[src/rtl/fifo_byte_serializer_pkg.sv]
// ============================================================================
// fifo_pkg : shared types and constants for the FIFO byte serializer
// Rev 1.0
// ============================================================================
`default_nettype none

package fifo_pkg;

  localparam int DATA_WIDTH     = 32;
  localparam int BYTE_WIDTH     = 8;
  localparam int BYTES_PER_WORD = DATA_WIDTH / BYTE_WIDTH;
  localparam int IDX_WIDTH      = (BYTES_PER_WORD > 1) ? $clog2(BYTES_PER_WORD) : 1;

  typedef enum logic [1:0] {
    IDLE = 2'd0,
    POP  = 2'd1,
    LOAD = 2'd2,
    SEND = 2'd3
  } state_e;

endpackage

`default_nettype wire

[src/rtl/fifo_byte_serializer_if.sv]
// ============================================================================
// fifo_byte_serializer_if : FIFO read port plus valid/ready byte stream
// Rev 1.0
// ============================================================================
`default_nettype none

interface fifo_byte_serializer_if #(
  parameter int DATA_WIDTH = fifo_pkg::DATA_WIDTH,
  parameter int BYTE_WIDTH = fifo_pkg::BYTE_WIDTH
);

  logic                  fifo_empty;
  logic [DATA_WIDTH-1:0] fifo_data;
  logic                  fifo_re;
  logic [BYTE_WIDTH-1:0] byte_out;
  logic                  byte_valid;
  logic                  byte_ready;
  logic                  byte_last;

  // master = the serializer, slave = FIFO plus byte sink
  modport master (
    input  fifo_empty, fifo_data, byte_ready,
    output fifo_re, byte_out, byte_valid, byte_last
  );

  modport slave (
    output fifo_empty, fifo_data, byte_ready,
    input  fifo_re, byte_out, byte_valid, byte_last
  );

endinterface

`default_nettype wire

[src/rtl/fifo_byte_serializer_byte_select.sv]
// ============================================================================
// fifo_byte_serializer_byte_select : combinational N:1 byte mux
// Rev 1.0
// ============================================================================
`default_nettype none

module fifo_byte_serializer_byte_select
  import fifo_pkg::*;
#(
  parameter int DATA_WIDTH = fifo_pkg::DATA_WIDTH,
  parameter int BYTE_WIDTH = fifo_pkg::BYTE_WIDTH,
  parameter int MSB_FIRST  = 0,
  parameter int IW         = fifo_pkg::IDX_WIDTH
) (
  input  logic [DATA_WIDTH-1:0] word_i,
  input  logic [IW-1:0]         idx_i,
  output logic [BYTE_WIDTH-1:0] byte_o
);

  localparam int N = DATA_WIDTH / BYTE_WIDTH;

  logic [BYTE_WIDTH-1:0] w_bytes [N];

  // w_bytes[i] is the i-th byte in transmit order
  for (genvar g = 0; g < N; g++) begin : g_split
    if (MSB_FIRST != 0) begin : g_msb
      assign w_bytes[g] = word_i[(N-1-g)*BYTE_WIDTH +: BYTE_WIDTH];
    end else begin : g_lsb
      assign w_bytes[g] = word_i[g*BYTE_WIDTH +: BYTE_WIDTH];
    end
  end

  assign byte_o = w_bytes[idx_i];

endmodule

`default_nettype wire

[src/rtl/fifo_byte_serializer.sv]
// ============================================================================
// fifo_byte_serializer : pops FIFO words and streams them out byte by byte
// Rev 1.0
// ============================================================================
`default_nettype none

module fifo_byte_serializer
  import fifo_pkg::*;
#(
  parameter int DATA_WIDTH = fifo_pkg::DATA_WIDTH,
  parameter int BYTE_WIDTH = fifo_pkg::BYTE_WIDTH,
  parameter int MSB_FIRST  = 0,
  parameter int CNT_WIDTH  = 16
) (
  input  logic                         clk,
  input  logic                         rst,
  input  logic                         en_i,
  fifo_byte_serializer_if.master       ser,
  output logic                         busy_o,
  output logic [CNT_WIDTH-1:0]         word_count_o
);

  localparam int N  = DATA_WIDTH / BYTE_WIDTH;
  localparam int IW = (N > 1) ? $clog2(N) : 1;
  localparam logic [IW-1:0] LAST_IDX = IW'(N - 1);

  state_e                state_q, state_d;
  logic [DATA_WIDTH-1:0] shift_q, shift_d;
  logic [IW-1:0]         idx_q,   idx_d;
  logic [CNT_WIDTH-1:0]  cnt_q,   cnt_d;
  logic [BYTE_WIDTH-1:0] sel_byte;
  logic                  send_st;
  logic                  can_pop;

  assign send_st = (state_q == SEND);
  assign can_pop = en_i && !ser.fifo_empty;

  always_ff @(posedge clk) begin
    if (!rst) begin
      state_q <= IDLE;
      shift_q <= '0;
      idx_q   <= '0;
      cnt_q   <= '0;
    end else begin
      state_q <= state_d;
      shift_q <= shift_d;
      idx_q   <= idx_d;
      cnt_q   <= cnt_d;
    end
  end

  always_comb begin
    state_d = state_q;
    shift_d = shift_q;
    idx_d   = idx_q;
    cnt_d   = cnt_q;
    unique case (state_q)
      IDLE: if (can_pop) state_d = POP;
      POP:  state_d = LOAD;
      LOAD: begin
        shift_d = ser.fifo_data;
        idx_d   = '0;
        state_d = SEND;
      end
      SEND: begin
        if (ser.byte_ready) begin
          if (idx_q == LAST_IDX) begin
            // word fully accepted: chain straight into the next pop if allowed
            cnt_d   = cnt_q + CNT_WIDTH'(1);
            state_d = can_pop ? POP : IDLE;
          end else begin
            idx_d = idx_q + IW'(1);
          end
        end
      end
      default: state_d = IDLE;
    endcase
  end

  fifo_byte_serializer_byte_select #(
    .DATA_WIDTH (DATA_WIDTH),
    .BYTE_WIDTH (BYTE_WIDTH),
    .MSB_FIRST  (MSB_FIRST),
    .IW         (IW)
  ) u_byte_select (
    .word_i (shift_q),
    .idx_i  (idx_q),
    .byte_o (sel_byte)
  );

  assign ser.fifo_re    = (state_q == POP);
  assign ser.byte_valid = send_st;
  assign ser.byte_out   = send_st ? sel_byte : '0;
  assign ser.byte_last  = send_st && (idx_q == LAST_IDX);
  assign busy_o         = (state_q != IDLE);
  assign word_count_o   = cnt_q;

endmodule

`default_nettype wire

[src/flat_wrapper.sv]
// flat-port wrapper written by rule: the top's interface ports become plain ports
module fifo_byte_serializer_flat import fifo_pkg::*;
#(
  parameter int DATA_WIDTH = fifo_pkg::DATA_WIDTH,
  parameter int BYTE_WIDTH = fifo_pkg::BYTE_WIDTH,
  parameter int MSB_FIRST  = 0,
  parameter int CNT_WIDTH  = 16
)
  (clk, rst, en_i, busy_o, word_count_o, ser_fifo_empty, ser_fifo_data, ser_byte_ready, ser_fifo_re, ser_byte_out, ser_byte_valid, ser_byte_last);
  fifo_byte_serializer_if #(.DATA_WIDTH(DATA_WIDTH), .BYTE_WIDTH(BYTE_WIDTH)) ser_i ();
  input  logic clk;
  input  logic rst;
  input  logic en_i;
  output logic busy_o;
  output logic [CNT_WIDTH-1:0] word_count_o;
  input wire logic [$bits(ser_i.fifo_empty)-1:0] ser_fifo_empty;
  input wire logic [$bits(ser_i.fifo_data)-1:0] ser_fifo_data;
  input wire logic [$bits(ser_i.byte_ready)-1:0] ser_byte_ready;
  output wire logic [$bits(ser_i.fifo_re)-1:0] ser_fifo_re;
  output wire logic [$bits(ser_i.byte_out)-1:0] ser_byte_out;
  output wire logic [$bits(ser_i.byte_valid)-1:0] ser_byte_valid;
  output wire logic [$bits(ser_i.byte_last)-1:0] ser_byte_last;
  assign ser_i.fifo_empty = ser_fifo_empty;
  assign ser_i.fifo_data = ser_fifo_data;
  assign ser_i.byte_ready = ser_byte_ready;
  assign ser_fifo_re = ser_i.fifo_re;
  assign ser_byte_out = ser_i.byte_out;
  assign ser_byte_valid = ser_i.byte_valid;
  assign ser_byte_last = ser_i.byte_last;
  fifo_byte_serializer #(.DATA_WIDTH(DATA_WIDTH), .BYTE_WIDTH(BYTE_WIDTH), .MSB_FIRST(MSB_FIRST), .CNT_WIDTH(CNT_WIDTH)) u_core (.clk(clk), .rst(rst), .en_i(en_i), .ser(ser_i), .busy_o(busy_o), .word_count_o(word_count_o));
endmodule
[config.mk]
export PLATFORM = asap7
export DESIGN_NAME = fifo_byte_serializer_flat
export DESIGN_NICKNAME = d
export VERILOG_FILES = /design/src/rtl/fifo_byte_serializer_pkg.sv /design/src/rtl/fifo_byte_serializer_if.sv /design/src/rtl/fifo_byte_serializer_byte_select.sv /design/src/rtl/fifo_byte_serializer.sv /design/src/flat_wrapper.sv
export SDC_FILE = /design/constraint.sdc
export NUM_CORES = 1
export LEC_CHECK = 0
export ABC_CLOCK_PERIOD_IN_PS = 310
export BUFFER_PORTS_ARGS = -buffer_cell BUFx2_ASAP7_75t_R
export CAP_MARGIN = 20
export CORE_ASPECT_RATIO = 0.8
export CORE_MARGIN = 0.5
export CORE_UTILIZATION = 55
export CORNER = TC
export DETAILED_ROUTE_END_ITERATION = 10
export PLACE_DENSITY = 0.82
export SLEW_MARGIN = 30
export SYNTH_ARGS = -nofsm -noshare
export SYNTH_HDL_FRONTEND = slang
export SYNTH_SLANG_ARGS = --single-unit
export TNS_END_PERCENT = 10
[constraint.sdc]
# times in ps, capacitances in fF
create_clock -name clk -period 310 [get_ports clk]
set_clock_uncertainty 15 [all_clocks]
set_input_delay 31 -clock clk [delete_from_list [all_inputs] [get_ports clk]]
set_output_delay 31 -clock clk [all_outputs]
set_load 5 [all_outputs]
# --- Word-level counts from Yosys, hierarchy flattened ---
# Cells that the tools add are included.
op_classes:
  reduce_logical: 9
  n_mux: 12
  bitwise: 1
  order_cmp: 1
  n_eq_ne: 8
  add_sub_neg: 2
ops:
  columns: ["operator", "count"]
  rows:
  - ["8-bit 2-to-1 mux", 3]
  - ["16-bit by 1-bit adder with 16-bit output, second input constant", 1]
  - ["8-bit binary-select mux with 2-bit select", 1]
  - ["2-bit 2-to-1 mux", 5]
  - ["3-bit AND reduction", 3]
  - ["2-bit case mux with 4 select lines", 1]
  - ["2-bit equality test, second input constant", 3]
  - ["2-bit inequality test, second input constant", 3]
  - ["2-bit case mux with 2 select lines", 1]
  - ["2-bit nonzero test", 2]
  - ["3-bit >= comparator, second input constant", 1]
  - ["2-bit inverter with 3-bit output", 1]
  - ["2-bit by 1-bit adder with 2-bit output, second input constant", 1]
  - ["2-bit by 1-bit equality test with 1-bit output, second input constant", 1]
  - ["1-bit logical AND", 2]
  - ["2-bit logical NOT", 1]
  - ["2-bit by 1-bit inequality test with 1-bit output, second input constant", 1]
  - ["1-bit logical NOT", 1]
  - ["1-bit 2-to-1 mux", 1]
word_totals:
  input_bits: 37
  regBits: 52
  elab_cells: 37

# --- Longest topological paths before layout ---
# Gate-level depths: netlist of run 1.
depth:
  depth_word: 6
  mapped_depth: 6
  depth_no_buf: 5

# --- Hierarchy ---
# From an unflattened synthesis of run 1, not the netlist that was laid out.
hier_totals:
  hier_cells: 347
  area_unflattened_um2: 41.363
by_module_without_submodules:
  columns: ["mod", "area_each_um2", "cells_each", "instances"]
  rows:
  - ["fifo_byte_serializer", 35.706, 287, 1]
  - ["fifo_byte_serializer_byte_select", 5.657, 60, 1]

# --- Worst setup path before layout of run 1 ---
# No wires, ideal clock.
synth_timing:
  path_kind: "register to register"
  startpoint: "reg u_core.state_q[1]"
  endpoint: "reg u_core.cnt_q[10], in the netlist u_core.word_count_o[10]"
  path_stages_with_launch: 7
  arrival_ps: 243.2
  path_slack_ps: 35.0
  cell_sequence: "DFFHQNx1 -> OR2x6 -> INVx2 -> BUFx6f -> AND5x1 -> AND5x1 -> AO21x2"
synth_between:
  elab_chain_cells: 2
synth_rtl:
  columns: ["element", "line_no", "text"]
  rows:
  - ["start, declared", "fifo_byte_serializer.sv:27", "state_e state_q, state_d;"]
  - ["start signal, assigned", "fifo_byte_serializer.sv:45", "state_q <= state_d;"]
  - ["2-bit equality test", null, null]
  - ["named net ser_byte_valid", "flat_wrapper.sv:21", "output wire logic [$bits(ser_i.byte_valid)-1:0] ser_byte_valid;"]
  - ["3-bit AND reduction (no source line)", null, null]
  - ["end signal, assigned", "fifo_byte_serializer.sv:48", "cnt_q <= cnt_d;"]
  - ["end, declared", "fifo_byte_serializer.sv:30", "logic [CNT_WIDTH-1:0] cnt_q, cnt_d;"]
# The timed path passes the listed nets, and every way through them passes these cells.
# A chain may end at the register's enable or synchronous reset.

# --- Final worst setup path of run 1 ---
layout_timing:
  startpoint: "reg u_core.idx_q[0]"
  endpoint: "out ser_byte_out[7]"
layout_between:
  elab_chain_cells: 5
layout_rtl:
  columns: ["element", "line_no", "text"]
  rows:
  - ["start, declared", "fifo_byte_serializer.sv:29", "logic [IW-1:0] idx_q, idx_d;"]
  - ["start signal, assigned", "fifo_byte_serializer.sv:47", "idx_q <= idx_d;"]
  - ["2-bit inverter with 3-bit output (implied by the code)", "fifo_byte_serializer_byte_select.sv:33", "assign byte_o = w_bytes[idx_i];"]
  - ["8-bit binary-select mux with 2-bit select", "fifo_byte_serializer_byte_select.sv:33", null]
  - ["8-bit 2-to-1 mux (implied by the code) (2 in series)", "fifo_byte_serializer_byte_select.sv:33", null]
  - ["8-bit 2-to-1 mux", "fifo_byte_serializer.sv:93", "assign ser.byte_out = send_st ? sel_byte : '0;"]
  - ["end, declared", "flat_wrapper.sv:20", "output wire logic [$bits(ser_i.byte_out)-1:0] ser_byte_out;"]
# No other way between the ends. The select of a mux whose other input is x is not followed.

==> results of run 1 <==
[where the power goes]
part	internal [uW]	switching, uW	leakage, uW
registers	222	9.34	0.0115
logic	61.3	50.7	0.0375
clock network	52.3	69.6	0.00129
[worst paths after layout]
kind | endpoint | slack (ps) | depth (start not counted)
max | ser_byte_out[7] | -7 | 5
min | u_core.state_q[0]$_SDFFE_PN0P_ | 4 | 3
max reg2reg | u_core.word_count_o[5]$_SDFFE_PN0P_ | 23 | 4
min reg2reg | u_core.word_count_o[15]$_SDFFE_PN0P_ | 62 | 2
[routing by layer]
metal / wire length, um / vias to the layer above / global-route usage
M6: 0 / 0 / 0
M5: 28 / 0 / 0.03436
M7: 0 / - / 0
M3: 391 / 227 / 0.2197
M1: - / 1334 / -
M2: 334 / 1783 / 0.2845
M4: 95 / 46 / 0.03453
[final cells by class]
cell class                 count  share of cell area
clock buffer                   6             0.01577
clock inverter                 2            0.003727
inverter                      42             0.03641
multi-input combinational    191              0.3911
sequential                    52              0.2982
tap                           54             0.03096
timing repair buffer         143              0.2239
[critical path, cell delays in order, from the launching register on]
cell and delay (ps):
DFFHQNx1 73, BUFx10 35, NAND2x1 12, OA211x2 37, OA21x2 27, BUFx6f 20
[state kept, by name, summed over array words and instances (netlist names)]
| register | count |
|---|---|
| u_core.shift_q | 32 |
| u_core.word_count_o | 16 |
| u_core.idx_q | 2 |
| u_core.state_q | 2 |
[repair_timing]
item / 4_1_cts / 5_1_grt
hold endpoints to repair: 43 / 0
setup buffers: 1 / 0
pin swaps: 0 / 1
resized for setup: 12 / 13
hold buffers: 66 / 0
gates cloned: 0 / 1
endpoints found under the setup margin: 8 / 8
[metrics by stage]
stage / hold WS (ps) / cell area, um2 / TNS, ps / std cells
global route: 0.06451 / 50.86 / -84.57 / 490
CTS: 2.398 / 50.37 / -1.059 / 489
global placement: 51.59 / 44.22 / 0 / 414
finish: 3.524 / 50.86 / -30.15 / 490
detailed placement: 51.83 / 44.22 / 0 / 414
floorplan: 35.40 / 38.80 / 0 / 309
[cell families (layout without fill, tap and decap cells)]
group	count (synthesis)	after routing
compound gates	94	94
simple gates	93	93
buf+inv	66	193
flops	52	52
xor+xnor	4	4
[Yosys cell counts (all sizes together)]
master / number / area, um2
AND2: 9 / 0.7873
AND3: 9 / 0.8019
AND4: 2 / 0.2041
AND5: 3 / 0.3499
AO21: 24 / 2.143
AO22: 1 / 0.1312
AO31: 2 / 0.4666
BUF: 24 / 1.895
DFFHQN: 52 / 15.16
INV: 42 / 1.852
NAND2: 34 / 2.974
NAND3: 1 / 0.1604
NOR2: 7 / 0.6124
OA21: 11 / 1.123
OA211: 53 / 6.182
OA31: 1 / 0.2187
OAI21: 2 / 0.2333
OR2: 2 / 0.2624
OR3: 9 / 0.7873
OR4: 12 / 1.225
OR5: 5 / 0.5832
XNOR2: 4 / 0.6415
==> flow_metrics.tcl, run 1 <==
set metrics [dict create \
    routed_wl_um 849 \
    hold_violations 0 \
    yosysSeqAreaShare 0.3908 \
    gp_congestion 0.5586 \
    core_um2 68.10 \
    setup_viol 8 \
    cts.sinks 52 \
    timing.final.ws_setup_ps -6.650 \
    path_max_fanout 16 \
    run_status "finished, violations left" \
    yosys.cell_types.count 27 \
    hold_path_startpoint "en_i" \
    synth_comb_area_leader "compound AO/OA/AOI/OAI gates" \
    synth_xor_area_frac 0.01654 \
    finalCritPeriodShare 1.021 \
    synth_fa_ha_area_frac 0 \
    synth_seq_cells 52 \
    dpl.hpwl_um 539.7 \
    overflow 0 \
    crit_type "reg -> out" \
    final_cell_mix "BUFx2 (127), OA211x2 (53), DFFHQNx1 (52)" \
    end_kind "output port" \
    slew_headroom 0.7586 \
    post-route-util 0.7467 \
    wl_per_cell_um 1.733 \
    cp.required_ps 264 \
    clockBufferDepth 2 \
    syn_nets 346 \
    grt_max_degree 50 \
    layout.nets 472 \
    p_leak_uw 0.05028 \
    fin_crit_ps 316.7 \
    fp.dieW_um 10.39 \
    die_area_um2 88.44 \
    htree_levels 2 \
    drc 0 \
    regArea_um2 15.16 \
    peakVddDrop_mv 3.930 \
    cts_made_buffers 5 \
    syn_to_final_growth_pct 31.08 \
    multi_input_area_um2 19.89 \
    yosysWarnings 1 \
    clk_pin_slew_ps 52 \
    critPathLaunch "u_core.idx_q[0]$_SDFFE_PN0P_" \
    synthCells 309 \
    mostFrequentLayoutCell "BUFx2" \
    layout-drive-gt1-share 0.5459 \
    io_buffer_count 64 \
    violations "negative setup slack" \
    preCtsSetupSlack_ps 30.87 \
    maxCapViolCount 0 \
    diodes 0 \
    maxSlewViolCount 0 \
    power_per_cell_area_nw_per_um2 9140 \
    clock_latency_ps 61 \
    synth_compound_area_frac 0.2706 \
    via_count 3390 \
    syn-cell-area_um2 38.80 \
    vias_per_cell 6.918 \
    synth-simple-area-share 0.2255 \
    p_total_uw 464.8 \
    dieHeight_um 8.512 \
    grt_usage 0.1182 \
    fill_cells 331 \
    rsz0062_at_grt "yes" \
    worstMarginPinSlew_ps 77.24 \
    first_pass_iters 3 \
    io_pins 65 \
    r2r_start "u_core.word_count_o[2]$_SDFFE_PN0P_" \
    drt_iter0_drc 120 \
    arrival_ps 271 \
    avgSynthCellArea_um2 0.1256 \
    grt_pass1_wl_um 1337 \
    grt_pass1_vias 3049 \
    hp-class "in -> reg" \
    initial_utilization 0.5697 \
    ant_nets 0 \
    timing.fmax_ghz 3.158 \
    rows 27 \
    root_buffer "BUFx2" \
    cts_tree "built" \
    cp-start-kind "flop" \
]
(Power assumes the default switching activity.)
==> run 2: changes to the inputs <==
GPL_TIMING_DRIVEN = 0   (was default)
==> flow_metrics.tcl, run 2 (synthesis gave the netlist of run 1 again) <==
set metrics [dict create \
    root_buffer "BUFx2" \
    cp-start-kind "flop" \
    mostFrequentLayoutCell "BUFx2" \
    timing.final.ws_setup_ps -0.5035 \
    violations "negative setup slack" \
    clock_latency_ps 59 \
    maxCapViolCount 0 \
    cts_tree "built" \
    route.m4.wl_um 116 \
    cts.sinks 52 \
    p_clk_frac 0.269 \
    switchingPower_uw 126.8 \
    die_area_um2 88.44 \
    critPathMostFrequentCell "BUFx6f" \
    layout.nets 485 \
    overflow 0 \
    cp_slowest_cell "DFFHQNx1" \
    hp-class "in -> reg" \
    crit_chain "BUFx6f, BUFx6f, NAND2x1, OA211x2, OA21x2, BUFx4f" \
    finalSetupTns_ps -0.5035 \
    run_status "finished, violations left" \
    fin_crit_ps 310.5 \
    core_um2 68.10 \
    holdPathStages 3 \
    post-route-util 0.7662 \
    arrival_ps 265 \
    gp_congestion 0.5804 \
    clockBufferDepth 2 \
    cp.required_ps 264 \
    final_cell_mix "BUFx2 (143), OA211x2 (53), DFFHQNx1 (52)" \
    wl_m2_um 331 \
    routed_wl_um 885 \
    drt_iter0_drc 66 \
    vias_per_cell 6.994 \
    reg2reg_depth 6 \
    path_buf_inv 3 \
    p_leak_uw 0.05264 \
    io_pins 65 \
    place_area_um2 44.96 \
    worstMarginPinSlew_ps 63.40 \
    p_int_uw 349.9 \
    rsz0062_at_grt "yes" \
    end_kind "output port" \
    finalCritPeriodShare 1.002 \
    crit_type "reg -> out" \
    layout-drive-gt1-share 0.5590 \
    sw_frac_of_total 0.2659 \
    top_register "u_core.shift_q" \
    diodes 0 \
    cts_made_buffers 5 \
    fp.dieW_um 10.39 \
    grt_max_degree 17 \
    grt_pass1_wl_um 1402 \
    dpl.hpwl_um 604.7 \
    grt_usage 0.1238 \
    drc 0 \
    syn_to_final_growth_pct 34.50 \
    crit_family "buffers and inverters" \
    worst-path-stages 6 \
    fin_hold_ws_ps 6.220 \
    io_buffer_count 63 \
    clk_pin_slew_ps 46 \
    path_max_fanout 7 \
    p_comb_frac 0.245 \
    peakVddDrop_mv 3.387 \
    first_pass_iters 4 \
    slowest_delay_ps 66 \
    slew_headroom 0.8019 \
    ant_nets 0 \
    initial_utilization 0.5697 \
    wl_per_cell_um 1.759 \
    design_area_um2 52.18 \
    setup_viol 1 \
    rows 27 \
    timing.fmax_ghz 3.221 \
    grt_pass1_vias 3141 \
    via_count 3518 \
    largest_reg_flops 32 \
    maxSlewViolCount 0 \
    p_seq_frac 0.486 \
    preCtsSetupSlack_ps 19.89 \
    dieHeight_um 8.512 \
    wl_m3_um 406 \
    power_per_cell_area_nw_per_um2 9135 \
    hold_violations 0 \
    htree_levels 2 \
]
## run 2: final timing paths
check                                                           from                                   end  slack, ps
worst max-delay path                    u_core.idx_q[0]$_SDFFE_PN0P_                       ser_byte_out[1]       -0.5
worst min-delay path                                            en_i        u_core.state_q[0]$_SDFFE_PN0P_          6
worst max register to register        u_core.state_q[1]$_SDFFE_PN0P_  u_core.word_count_o[10]$_SDFFE_PN0P_         19
worst min register to register  u_core.word_count_o[15]$_SDFFE_PN0P_  u_core.word_count_o[15]$_SDFFE_PN0P_         62
## run 2: metal layers
layer | share of wire | GRT usage | up-vias
M2 | 0.37 | 0.3032 | 1791
M5 | 0.033 | 0.03234 | 0
M6 | 0 | 0 | 0
M1 | - | - | 1360
M4 | 0.13 | 0.03453 | 46
M3 | 0.46 | 0.2294 | 321
M7 | 0 | 0 | -
## run 2: repair_timing
item	CTS	global route
resized for setup	17	19
hold endpoints to repair	33	8
hold buffers	65	1
cloned	0	0
pin swaps	0	1
setup buffers	3	0
endpoints found under the setup margin	9	8
## run 2: area by class of cell
class | count | area (um2)
clock inverters | 1 | 0.07290
well taps | 54 | 1.575
clock buffers | 7 | 1.006
plain buffers | 24 | 2.377
flip-flops and latches | 52 | 15.16
inverters | 42 | 1.852
fillers | 359 | 15.92
multi-input cells | 191 | 19.89
repair buffers | 132 | 10.25
## run 2: worst register-to-register path: stages (launching register included)
cell and delay [ps]:
DFFHQNx1 79, OR2x6 40, INVx2 11, BUFx6f 20, AND5x1 53, AND5x1 46
AO21x2 18
## run 2: power by group through the flow
stage	Combinational, uW	Clock [uW]	Sequential (uW)
after detailed placement	96.1	0	241
after floorplan	78.0	0	240
after global placement	95.4	0	241
final	117	128	232
after CTS	112	128	232
after global routing	121	133	233
## run 2: per-stage QoR
step	total power (uW)	std cells
floorplan	317.8	309
global placement	336.4	426
detailed placement	337.1	426
CTS	472.3	502
global route	486.9	503
finish	476.7	503
==> run 3: changes to the inputs <==
ABC_AREA = 1   (was default)
MAX_ROUTING_LAYER = M5   (was default)
RECOVER_POWER = 50   (was default)
==> flow_metrics.tcl, run 3 <==
set metrics [dict create \
    holdPathStages 4 \
    mostFrequentLayoutCell "BUFx2" \
    routed_wl_um 795 \
    worstMarginPinSlew_ps 67.67 \
    core_um2 68.50 \
    largest_reg_flops 32 \
    diodes 0 \
    route.m4.wl_um 73 \
    vias_per_cell 6.420 \
    dpl.hpwl_um 559.7 \
    hp-class "in -> reg" \
    r2r-end "u_core.word_count_o[8]$_SDFFE_PN0P_" \
    crit_type "reg -> out" \
    rows 27 \
    layout.nets 480 \
    clock_latency_ps 60 \
    top_register "u_core.shift_q" \
    preCtsSetupSlack_ps 29.81 \
    run_status "completed" \
    hold_path_startpoint "ser_fifo_empty" \
    layout-drive-gt1-share 0.5068 \
    cp-start-kind "flop" \
    synth_commonest_cells "NAND2x1 (53), DFFHQNx1 (52), AO21x1 (36), OA211x2 (33), INVx1 (24)" \
    clockBufferDepth 2 \
    root_buffer "BUFx2" \
    path_max_fanout 10 \
    wl_m3_um 375 \
    fin_cells 498 \
    hold_violations 0 \
    synth_seq_cells 52 \
    reg2reg_depth 8 \
    yosysWarnings 1 \
    r2r_start "u_core.idx_q[1]$_SDFFE_PN0P_" \
    end_kind "output port" \
    ant_nets 0 \
    avgSynthCellArea_um2 0.1312 \
    grt_pass1_wl_um 1328 \
    syn-cell-area_um2 39.48 \
    post-route-util 0.7625 \
    cts_tree "built" \
    htree_levels 2 \
    maxSlewViolCount 0 \
    grt_usage 0.1449 \
    final_cell_mix "BUFx2 (142), NAND2x1 (53), DFFHQNx1 (52)" \
    place_area_um2 45.72 \
    via_count 3197 \
    io_buffer_count 64 \
    syn_nets 338 \
    syn_to_final_growth_pct 32.27 \
    netlist.area_leader.share 0.3840 \
    setup_viol 0 \
    finalCritPeriodShare 0.9800 \
    wl_per_cell_um 1.596 \
    clk_pin_slew_ps 51 \
    grt_max_degree 18 \
    first_pass_iters 4 \
    peakVddDrop_mv 4.142 \
    synthCells 301 \
    p_leak_uw 0.04805 \
    dieHeight_um 8.578 \
    async_flop_share 0 \
    overflow 0 \
    fin_crit_ps 303.8 \
    yosys.cell_types.count 24 \
    rsz0062_at_grt "yes" \
    die_area_um2 89.83 \
    cts_made_buffers 5 \
    gp_congestion 0.5480 \
    hold_end "u_core.state_q[0]$_SDFFE_PN0P_" \
    placedCellCount 419 \
    drc 0 \
    initial_utilization 0.5764 \
    timing.fmax_ghz 3.292 \
    power_per_cell_area_nw_per_um2 8685 \
    drt_iter0_drc 43 \
    synth_ff_type "DFFHQNx1" \
    slew_headroom 0.7885 \
    io_pins 65 \
    design_area_um2 52.23 \
    timing.final.ws_setup_ps 6.207 \
    synth.area.top_cells "DFFHQNx1 (38%), NAND2x1 (12%), OA211x2 (9.7%)" \
    fin_hold_ws_ps 3.089 \
    arrival_ps 258 \
    wl_m2_um 318 \
    yosys.area.top_type "DFFHQNx1" \
    ff2ff_setup_slack_ps 17 \
    fp.dieW_um 10.47 \
    maxCapViolCount 0 \
    yosysMostFrequentCell "NAND2x1" \
    cts.sinks 52 \
    cp.required_ps 264 \
    yosysSeqAreaShare 0.3840 \
    grt_pass1_vias 3013 \
]
[run 3: cell types whose count changed in the layout (fill, tap and decap cells not counted), moves of 8 or more]
cell / delta
NAND2x1: +19
OR4x1: -12
NOR2x2: +10
NOR2x1: +13
AO21x1: +15
INVx1: -19
OR3x1: -8
OA21x2: -8
BUFx3: +9
AOI21x1: +13
OA211x2: -20
OAI21x1: +8
[run 3: kinds of logic after synthesis]
| group | count (synthesis) | share of synthesized area |
|---|---|---|
| AOI/OAI and AO/OA | 97 | 0.2618 |
| buffers and inverters | 44 | 0.07053 |
| DFF | 52 | 0.3840 |
| and+or+nand+nor | 108 | 0.2836 |
[run 3: cell type report]
type / count / area [um2]
Multi-Input combinational cell: 205 / 21.53
Fill cell: 359 / 16.27
Sequential cell: 52 / 15.16
Timing Repair Buffer: 136 / 10.07
Buffer: 18 / 1.604
Tap cell: 54 / 1.575
Inverter: 25 / 1.283
Clock buffer: 6 / 0.8019
Clock inverter: 2 / 0.1895
[run 3: critical path, cell delays in order (launching register included)]
cell and delay, ps:
DFFHQNx1 68, BUFx6f 27, INVx4 13, AO21x1 23, AO21x1 25, AOI21x1 14
BUFx3 26
[run 3: through the flow]
| step | TNS (ps) | total power (uW) |
|---|---|---|
| after CTS | 0 | 451.8 |
| after global routing | -1.903 | 462.7 |
| after floorplan | 0 | 306.8 |
| after global placement | 0 | 323.8 |
| final | 0 | 453.6 |
| after detailed placement | 0 | 324.5 |
[run 3: where the power goes]
| part | internal (uW) | switching (uW) |
|---|---|---|
| logic | 53.2 | 45.1 |
| registers | 221 | 11.4 |
| clock network | 52.4 | 70.2 |
| total | 327 | 127 |
[run 3: what timing repair did]
item	4_1_cts	5_1_grt
hold endpoints to repair	39	0
endpoints found under the setup margin	8	8
hold buffers	67	0
resized for setup	13	8
setup buffers	3	2
[run 3: worst max path at each step]
stage                              startpoint  cells after the start                                  end  slack (ps)
6_report         u_core.idx_q[1]$_SDFFE_PN0P_                      6                      ser_byte_out[6]           6
5_1_grt          u_core.idx_q[0]$_SDFFE_PN0P_                      6                      ser_byte_out[0]        -0.9
4_1_cts          u_core.idx_q[1]$_SDFFE_PN0P_                      6                      ser_byte_out[7]         0.7
3_5_place_dp     u_core.idx_q[0]$_SDFFE_PN0P_                      7                      ser_byte_out[6]          30
3_3_place_gp     u_core.idx_q[0]$_SDFFE_PN0P_                      7                      ser_byte_out[6]          29
2_1_floorplan  u_core.state_q[0]$_SDFFE_PN0P_                      7  u_core.word_count_o[8]$_SDFFE_PN0P_          55
[run 3: layer usage]
metal,global-route usage,vias to the layer above,part of all wire
M7,-,-,0
M6,-,0,0
M5,0.02964,0,0.034
M4,0.02795,43,0.092
M3,0.2082,224,0.47
M2,0.2806,1643,0.40
M1,-,1287,-
